===== src/rtl/mips_muldiv_unit.sv =====
// Iterative MIPS multiply/divide unit with HI/LO registers.
// One product or quotient bit per cycle, plus MTHI/MTLO writes.
module mips_muldiv_unit #(
  parameter int BITS        = 32,
  parameter int OPTION_BITS = 8
) (
  input  logic                   clk,
  input  logic                   rst,
  input  logic                   start,
  input  logic [OPTION_BITS-1:0] select,
  input  logic [BITS-1:0]        a,
  input  logic [BITS-1:0]        b,
  output logic                   busy,
  output logic                   done,
  output logic                   div_by_zero,
  output logic [BITS-1:0]        hi,
  output logic [BITS-1:0]        lo
);

  localparam int CW = $clog2(BITS + 1);

  localparam logic [1:0] S_IDLE = 2'd0;
  localparam logic [1:0] S_MUL  = 2'd1;
  localparam logic [1:0] S_DIV  = 2'd2;
  localparam logic [1:0] S_FIX  = 2'd3;

  localparam logic [OPTION_BITS-1:0] OP_MULT  = OPTION_BITS'(8'h18);
  localparam logic [OPTION_BITS-1:0] OP_MULTU = OPTION_BITS'(8'h19);
  localparam logic [OPTION_BITS-1:0] OP_DIV   = OPTION_BITS'(8'h1A);
  localparam logic [OPTION_BITS-1:0] OP_DIVU  = OPTION_BITS'(8'h1B);
  localparam logic [OPTION_BITS-1:0] OP_MTHI  = OPTION_BITS'(8'h11);
  localparam logic [OPTION_BITS-1:0] OP_MTLO  = OPTION_BITS'(8'h13);

  logic [1:0]        state;
  logic [CW-1:0]     cnt;
  logic [2*BITS-1:0] acc;
  logic [BITS-1:0]   opd;
  logic              sign_a;
  logic              sign_b;
  logic              is_mul;

  logic              accept;
  logic              op_mult;
  logic              op_multu;
  logic              op_div;
  logic              op_divu;
  logic              op_mthi;
  logic              op_mtlo;
  logic              op_signed;
  logic              op_muls;
  logic              op_divs;
  logic              div_zero;
  logic [BITS-1:0]   abs_a;
  logic [BITS-1:0]   abs_b;

  logic [BITS:0]     mul_sum;
  logic [2*BITS-1:0] mul_next;
  logic [BITS:0]     div_rs;
  logic              div_ge;
  logic [BITS-1:0]   div_diff;
  logic [2*BITS-1:0] div_next;
  logic              last;

  logic [2*BITS-1:0] prod;
  logic [BITS-1:0]   quo;
  logic [BITS-1:0]   rem;

  // Operation decode; a start is only taken in IDLE outside the done cycle.
  always_comb begin
    op_mult   = (select == OP_MULT);
    op_multu  = (select == OP_MULTU);
    op_div    = (select == OP_DIV);
    op_divu   = (select == OP_DIVU);
    op_mthi   = (select == OP_MTHI);
    op_mtlo   = (select == OP_MTLO);
    op_signed = op_mult | op_div;
    op_muls   = op_mult | op_multu;
    op_divs   = op_div | op_divu;
    div_zero  = op_divs & (b == '0);
    accept    = (state == S_IDLE) & start & ~done;
    abs_a     = (op_signed & a[BITS-1]) ? (~a + 1'b1) : a;
    abs_b     = (op_signed & b[BITS-1]) ? (~b + 1'b1) : b;
  end

  // One shift-add step and one restoring-divide step on the accumulator.
  always_comb begin
    mul_sum  = {1'b0, acc[2*BITS-1:BITS]} + {1'b0, opd};
    mul_next = acc[0] ? {mul_sum, acc[BITS-1:1]}
                      : {1'b0, acc[2*BITS-1:1]};
    div_rs   = acc[2*BITS-1:BITS-1];
    div_ge   = (div_rs >= {1'b0, opd});
    div_diff = div_rs[BITS-1:0] - opd;
    div_next = {(div_ge ? div_diff : div_rs[BITS-1:0]),
                acc[BITS-2:0], div_ge};
    last     = (cnt == CW'(1));
  end

  // Sign fix-up of the finished product, quotient and remainder.
  always_comb begin
    prod = (sign_a ^ sign_b) ? (~acc + 1'b1) : acc;
    quo  = (sign_a ^ sign_b) ? (~acc[BITS-1:0] + 1'b1)
                             : acc[BITS-1:0];
    rem  = sign_a ? (~acc[2*BITS-1:BITS] + 1'b1)
                  : acc[2*BITS-1:BITS];
  end

  // Control FSM: state, iteration counter and handshake flags.
  always_ff @(posedge clk or posedge rst) begin
    if (rst) begin
      state       <= S_IDLE;
      cnt         <= '0;
      busy        <= 1'b0;
      done        <= 1'b0;
      div_by_zero <= 1'b0;
    end else begin
      done        <= 1'b0;
      div_by_zero <= 1'b0;
      case (state)
        S_IDLE: begin
          if (accept) begin
            if (op_mthi | op_mtlo) begin
              done <= 1'b1;
            end else if (div_zero) begin
              done        <= 1'b1;
              div_by_zero <= 1'b1;
            end else if (op_muls | op_divs) begin
              cnt   <= CW'(BITS);
              busy  <= 1'b1;
              state <= op_muls ? S_MUL : S_DIV;
            end
          end
        end
        S_MUL, S_DIV: begin
          cnt <= cnt - 1'b1;
          if (last) state <= S_FIX;
        end
        default: begin
          busy  <= 1'b0;
          done  <= 1'b1;
          state <= S_IDLE;
        end
      endcase
    end
  end

  // Operand latch and per-cycle accumulator update.
  always_ff @(posedge clk or posedge rst) begin
    if (rst) begin
      acc    <= '0;
      opd    <= '0;
      sign_a <= 1'b0;
      sign_b <= 1'b0;
      is_mul <= 1'b0;
    end else begin
      case (state)
        S_IDLE: begin
          if (accept & ~div_zero & (op_muls | op_divs)) begin
            sign_a <= op_signed & a[BITS-1];
            sign_b <= op_signed & b[BITS-1];
            is_mul <= op_muls;
            if (op_muls) begin
              acc <= {{BITS{1'b0}}, abs_b};
              opd <= abs_a;
            end else begin
              acc <= {{BITS{1'b0}}, abs_a};
              opd <= abs_b;
            end
          end
        end
        S_MUL:   acc <= mul_next;
        S_DIV:   acc <= div_next;
        default: acc <= acc;
      endcase
    end
  end

  // HI/LO change only on MTHI/MTLO, divide-by-zero or the FIX cycle.
  always_ff @(posedge clk or posedge rst) begin
    if (rst) begin
      hi <= '0;
      lo <= '0;
    end else if (accept & op_mthi) begin
      hi <= a;
    end else if (accept & op_mtlo) begin
      lo <= a;
    end else if (accept & div_zero) begin
      hi <= a;
      lo <= '1;
    end else if (state == S_FIX) begin
      if (is_mul) begin
        hi <= prod[2*BITS-1:BITS];
        lo <= prod[BITS-1:0];
      end else begin
        hi <= rem;
        lo <= quo;
      end
    end
  end

endmodule


===== config.mk =====
export PLATFORM = ihp-sg13g2
export DESIGN_NAME = mips_muldiv_unit
export DESIGN_NICKNAME = d
export VERILOG_FILES = /design/src/rtl/mips_muldiv_unit.sv
export SDC_FILE = /design/constraint.sdc
export NUM_CORES = 1
export LEC_CHECK = 0
export BUFFER_PORTS_ARGS = -buffer_cell sg13g2_buf_2
export CAP_MARGIN = 20
export CORE_MARGIN = 20
export CORE_UTILIZATION = 39
export CTS_BUF_LIST = sg13g2_buf_8
export DETAILED_ROUTE_END_ITERATION = 10
export PLACE_DENSITY_LB_ADDON = 0.1
export SYNTH_ARGS = -nofsm -noshare
export SYNTH_HDL_FRONTEND = slang
export SYNTH_SLANG_ARGS = --single-unit
export TNS_END_PERCENT = 100

===== constraint.sdc =====
create_clock -name clk -period 6.62 [get_ports clk]
set_input_delay 0.331 -clock clk [delete_from_list [all_inputs] [get_ports clk]]
set_output_delay 0.331 -clock clk [all_outputs]
set_load 0.03 [all_outputs]

==> run metrics, run 1 <==
status finished, violations left; failing checks fanout limit; final core occ 42.17%; most common cell in the netlist o21ai_1; RSZ-0062 raised after global routing no; Clock transition at path regs 0.03 ns; Setup Fix Bufs, Post-CTS 0; Clk Latency, worst-skew pair roughly 0.33 ns; crit end category register; peak supply drop 3035 uV; area occupied by multi-input gates 15890 um^2; switching power 1.867 mW; wirelength, routed roughly 76000 um; Max Cap Viol 0; Routed Antenna Nets 0; Placement Setup Slack approximately 2.6 ns; sw frac 36.34%; Area contributors post-synth dfrbpq_1 31%, xnor2_1 9.5%, o21ai_1 9.1%; post_cts resized 0; Int Power ~3.3 mW; crit path max fanout 8; clock tree sinks 174; Comb power frac 39.5%; layout cell share with drive strength beyond 1 between 9 and 10%; worst path required time 6.82 ns; GRT overflow 0; top cell type's share of synthesized area 31.37%; clock root buffer buf_8; CP endpoint acc[36]; sequential cell area between 8000 and 9000 um^2; initial antenna violation count 0; RR Startpoint acc[32]; TritonCTS clock tree done; Slowest cell on crit path nor3_1; fin. max-slew vios 0; Buffers on Ports roughly 140; Post-layout nets 2320; register share of total power 42.8%; Post-CTS Hold Buffers 0; R2R setup slack 2.84 ns; syn nets 2190; drt drc 0; Via Count 15070; PD cells 177.2 nW/um^2; synth unique cells 36; full die area 92390 um^2; First-pass DRT Iterations 4; drt via density 6.679; cells after synthesis ~2100; R2R depth 21; Layout area overhead 6.671%; syn avg cell area 12.85 um^2; Antenna diodes 0; worst hold path type in -> reg; Critical Path Start acc[32]; Slew HR 73.66%; core outline area 68730 um^2; #FFs+latches synth 174; setup_tns 0 ns; endpoints failing setup 0; Peak Freq roughly 260 MHz; GRT Util Overall 10.62%; hold_ws 0.2323 ns; leading area contributor after synthesis dfrbpq_1; clock share of power 17.7%; CP most frequent cell buf_1; H-tree depth 5; DP Cell Count 2194; Fin. Hold Viols 0; Period minus WS final 3.782 ns; WP data arrival 3.98 ns; Leakage 2586 nW; Final period util a little under three fifths; die span in y 304.0 um; average routed wire per standard cell roughly 34 um; first-pass GRT wire length 113200 um; fill count 4464; io pins 142; Setup crit start kind register; post-route clock skew 0.01439 ns; register area share after synthesis a little under a third; placed wire-length estimate 61550 um; CTS Buffer Depth 3; final worst slack 2.838 ns; gpl congestion approximately 0.53; max-fanout violation count 1; initial core utilization 39.53%; DR iter-0 viols 952; warning count from the yosys run 1; vias in the first global route roughly 15000; Synth Cell Area between 20000 and 30000 um^2; Post-Layout Cell Count 2257; largest net degree at the start of global routing 17; CTS Buf Count 49; worst reg2reg path endpoint acc[36]; Worst-Margin Slew 0.6605 ns; CP Cell Sequence buf_1, nor2b_1, a21oi_1, nand4_1, nand3b_1, a21o_1, and4_1, o21ai_1, nor3_1, a221oi_1, o21ai_1, a21o_1, a21oi_1, nor2_1, buf_1, buf_1, buf_1, nand2_1, xnor2_1, a221oi_1, a21oi_1; Synth top cells by count 274 x o21ai_1, 223 x buf_1, 222 x nand2_1; critical path class reg -> reg; slowest stage delay, CP approximately 0.32 ns; Primary FF master, synth dfrbpq_1; Die Wd a little over 300 um; row count 69; Well Taps 0
-- layout make-up --
type | instances | share of cell area [%]
Clock buffer | 49 | 3.987
Clock inverter | 14 | 0.2629
Inverter | 102 | 1.915
Multi-Input combinational cell | 1569 | 54.80
Sequential cell | 174 | 29.41
Timing Repair Buffer | 349 | 9.621
-- critical path, delay by kind of cell, from the launching register on --
family          cells  cell delay [ns]
buf+inv             4             0.85
xor+xnor            1             0.11
simple gates        7             1.11
flops               1             0.24
compound gates      9             1.33
-- power by group through the flow --
stage / sequential [mW] / clock, mW / combinational [mW]
6_report: 2.20 / 0.910 / 2.03
5_1_grt: 2.23 / 0.961 / 2.26
4_1_cts: 2.20 / 0.916 / 2.03
3_5_place_dp: 2.21 / 0 / 2.02
3_3_place_gp: 2.21 / 0 / 2.02
2_1_floorplan: 2.10 / 0 / 1.59
-- through the flow --
stage / power (mW) / area (um^2)
after global placement: 4.222 / 27750
after global routing: 5.451 / 28990
final: 5.136 / 28990
after detailed placement: 4.230 / 27750
after floorplan: 3.688 / 27170
after CTS: 5.147 / 28990
-- registers in the layout, indices dropped and copies added (netlist names) --
| signal | flops |
|---|---|
| acc | 64 |
| state | 2 |
| hi | 32 |
| busy | 1 |
| sign_b | 1 |
| lo | 32 |
| done | 1 |
| div_by_zero | 1 |
| sign_a | 1 |
| is_mul | 1 |
| cnt | 6 |
| opd | 32 |
-- cells in the final DEF, fill, tap and decap left out, drive strengths merged, types with 39 or more instances in the layout --
master,Yosys,routed
o21ai,274,274
a21oi,159,159
and2,44,44
nand2,222,222
nand3,39,39
nand2b,48,48
nor2,196,196
nor3,53,53
inv,102,116
a221oi,41,41
xor2,61,61
xnor2,178,178
buf,270,398
a22oi,78,78
dfrbpq,174,174
-- kinds of logic after synthesis --
logic type      after synthesis  synth area share, %
buf+inv                     372                10.17
flops                       174                31.37
mux                          18                1.790
xor+xnor                    239                12.77
simple gates                739                23.13
compound gates              573                20.76
-- layer usage --
metal | GRT usage, % | wire length (um) | up-vias
Metal3 | 17.06 | 33980 | 394
Metal4 | 0.3489 | 3221 | 4
Metal5 | 0.01472 | 26 | -
Metal1 | - | - | 7498
Metal2 | 25.99 | 39170 | 7178
-- worst min-delay path by stage --
stage                         to  cells past startpoint  slack (ns)   start
final                     lo[27]                      3        0.23   a[27]
after CTS                 lo[27]                      3        0.19   a[27]
after global routing      lo[27]                      3        0.19   a[27]
after detailed placement  opd[6]                      2        0.28  opd[6]
after global placement    opd[6]                      2        0.28  opd[6]
after floorplan           is_mul                      2        0.27  is_mul
Power figures use the tool's default switching activity.
==> inputs of run 2 (changes only) <==
==> constraint.sdc (replaced) <==
create_clock -name clk -period 3.1 [get_ports clk]
set_input_delay 0.155 -clock clk [delete_from_list [all_inputs] [get_ports clk]]
set_output_delay 0.155 -clock clk [all_outputs]
set_load 0.03 [all_outputs]
==> run metrics, run 2 (synthesis results as in run 1) <==
Top delay family on crit path simple AND/OR/NAND/NOR gates; Levels on crit path 18; Via Count 15430; worst hold path type in -> reg; post-route clock skew 0.01405 ns; drt drc 0; worst path required time 3.29 ns; final worst slack -0.001882 ns; Max Cap Viol 0; Fin. Hold Viols 0; Worst-Margin Slew 0.6158 ns; layout cell share with drive strength beyond 1 approximately a tenth; WP data arrival 3.29 ns; Clock transition at path regs around 0.030 ns; R2R depth 18; Largest register FFs 64; placed cell areas 28440 um^2; largest net degree at the start of global routing 17; die span in y 304.0 um; sequential cell area 8528 um^2; most frequent cells in the layout 274 x o21ai_1, 274 x buf_1, 221 x nand2_1; clock tree sinks 174; endpoints failing setup 1; CTS Buf Count between 40 and 50; failing checks fanout limit, setup timing; final instance area 29900 um^2; clock share of power 17.6%; CP endpoint hi[29]; TritonCTS clock tree done; critical path class reg -> reg; Placement Setup Slack -0.05008 ns; gpl congestion roughly 0.53; GRT overflow 0; RSZ-0062 raised after global routing yes; GRT Util Overall between 10% and 20%; row count 69; crit path max fanout 7; Slew HR 75.44%; Post-CTS Hold Buffers 0; R2R setup slack -0.002 ns; switching power a little over 4 mW; Period minus WS final 3.102 ns; CP most frequent cell nor4_2; Leakage 2541 nW; Slowest cell on crit path or4_1; First-pass DRT Iterations 5; CP Cell Sequence nor4_2, and4_1, nand4_1, buf_2, or4_1, nor4_2, nand3b_1, nor4_2, nand2b_2, or3_1, or4_1, o21ai_1, nand2b_1, and2_2, and2_2, and3_1, nor4_2, o21ai_1; peak supply drop about 8000 uV; full die area 92390 um^2; wirelength, routed 76570 um; sw frac 36.11%; Antenna diodes 0; clock root buffer buf_8; initial antenna violation count 0; DR iter-0 viols 859; Int Power about 7 mW; register share of total power between 40% and 50%; initial core utilization between 30% and 40%; Final period util 100.1%; slowest stage delay, CP 0.25 ns; Comb power frac between 40% and 50%; PD cells 372.4 nW/um^2; drt via density 6.573; Layout area overhead 10.04%; Setup crit start kind register; worst reg2reg path endpoint hi[29]; first-pass GRT wire length about 110000 um; Clk Latency, worst-skew pair 0.33 ns; CTS Buffer Depth 3; Peak Freq 322.4 MHz; Routed Antenna Nets 0; Post-layout nets 2411; max-fanout violation count 1; WP buf/inv 1; H-tree depth 5; final core occ 43.50%; fill count 4447; io pins 142; area occupied by multi-input gates 15940 um^2; fin. max-slew vios 0; Well Taps 0; crit end category register; Buffers on Ports 141; core outline area 68730 um^2; vias in the first global route 14940; Critical Path Start acc[2]; average routed wire per standard cell 32.61 um; RR Startpoint acc[2]; Die Wd 304.0 um; placed wire-length estimate approximately 62000 um; Most flops, register acc; status finished, violations left
[run 2: cell count changes in the layout (fill, tap and decap cells not counted), moves of 3 or more]
cell / previous run / this run
nor3_2: 3 / 6
and2_1: 44 / 41
buf_2: 141 / 153
a21oi_1: 158 / 154
buf_8: 49 / 57
buf_1: 208 / 274
and2_2: 0 / 3
buf_4: 0 / 5
nor3_1: 50 / 47
a21oi_2: 1 / 5
[run 2: stage by stage]
| step | cells | setup TNS, ns | hold WS, ns | total power [mW] |
|---|---|---|---|---|
| after floorplan | 2115 | 0 | 0.2736 | 7.856 |
| after global placement | 2265 | 0 | 0.2878 | 9.121 |
| after detailed placement | 2265 | -0.1741 | 0.2919 | 9.146 |
| after CTS | 2329 | 0 | 0.008406 | 11.11 |
| after global routing | 2348 | -4.122 | 0.004062 | 11.80 |
| final | 2348 | -0.001882 | 0.04345 | 11.14 |
[run 2: power groups by stage]
stage	clock network (mW)	logic, mW	registers [mW]
2_1_floorplan	0	3.39	4.46
3_3_place_gp	0	4.44	4.68
3_5_place_dp	0	4.46	4.68
4_1_cts	1.96	4.49	4.66
5_1_grt	2.07	4.99	4.74
6_report	1.96	4.51	4.66
[run 2: worst min path at each step]
stage                         start     end  cells after the start
after floorplan              is_mul  is_mul                      2
after CTS                 select[1]  is_mul                      2
after detailed placement     is_mul  is_mul                      2
final                     select[1]  is_mul                      2
after global routing      select[1]  is_mul                      2
after global placement       is_mul  is_mul                      2
[run 2: layout make-up]
type | count | share of cell area, %
Timing Repair Buffer | 440 | 12.17
Clock inverter | 14 | 0.2549
Multi-Input combinational cell | 1569 | 53.33
Sequential cell | 174 | 28.52
Inverter | 102 | 1.863
Clock buffer | 49 | 3.866
[run 2: what timing repair did]
item | CTS | global route
pin swaps | 1 | 18
setup buffers | 1 | 20
resized for setup | 2 | 17
endpoints found under the setup margin | 17 | 59
gates cloned | 0 | 0
[run 2: metal layers]
metal   global-route usage, %  vias to the layer above  wire length (um)
Metal5                      0                        -                23
Metal4                 0.1928                        6              3571
Metal3                  17.35                      483             34540
Metal2                  25.72                     7246             38430
Metal1                      -                     7698                 -
[run 2: worst reg2reg max path: stages (launching register included)]
cell and delay (ns):
dfrbpq_1 0.18, nor4_2 0.22, and4_1 0.21, nand4_1 0.09, buf_2 0.11, or4_1 0.19
nor4_2 0.17, nand3b_1 0.16, nor4_2 0.17, nand2b_2 0.11, or3_1 0.20, or4_1 0.25
o21ai_1 0.15, nand2b_1 0.12, and2_2 0.19, and2_2 0.16, and3_1 0.14, nor4_2 0.05
o21ai_1 0.09
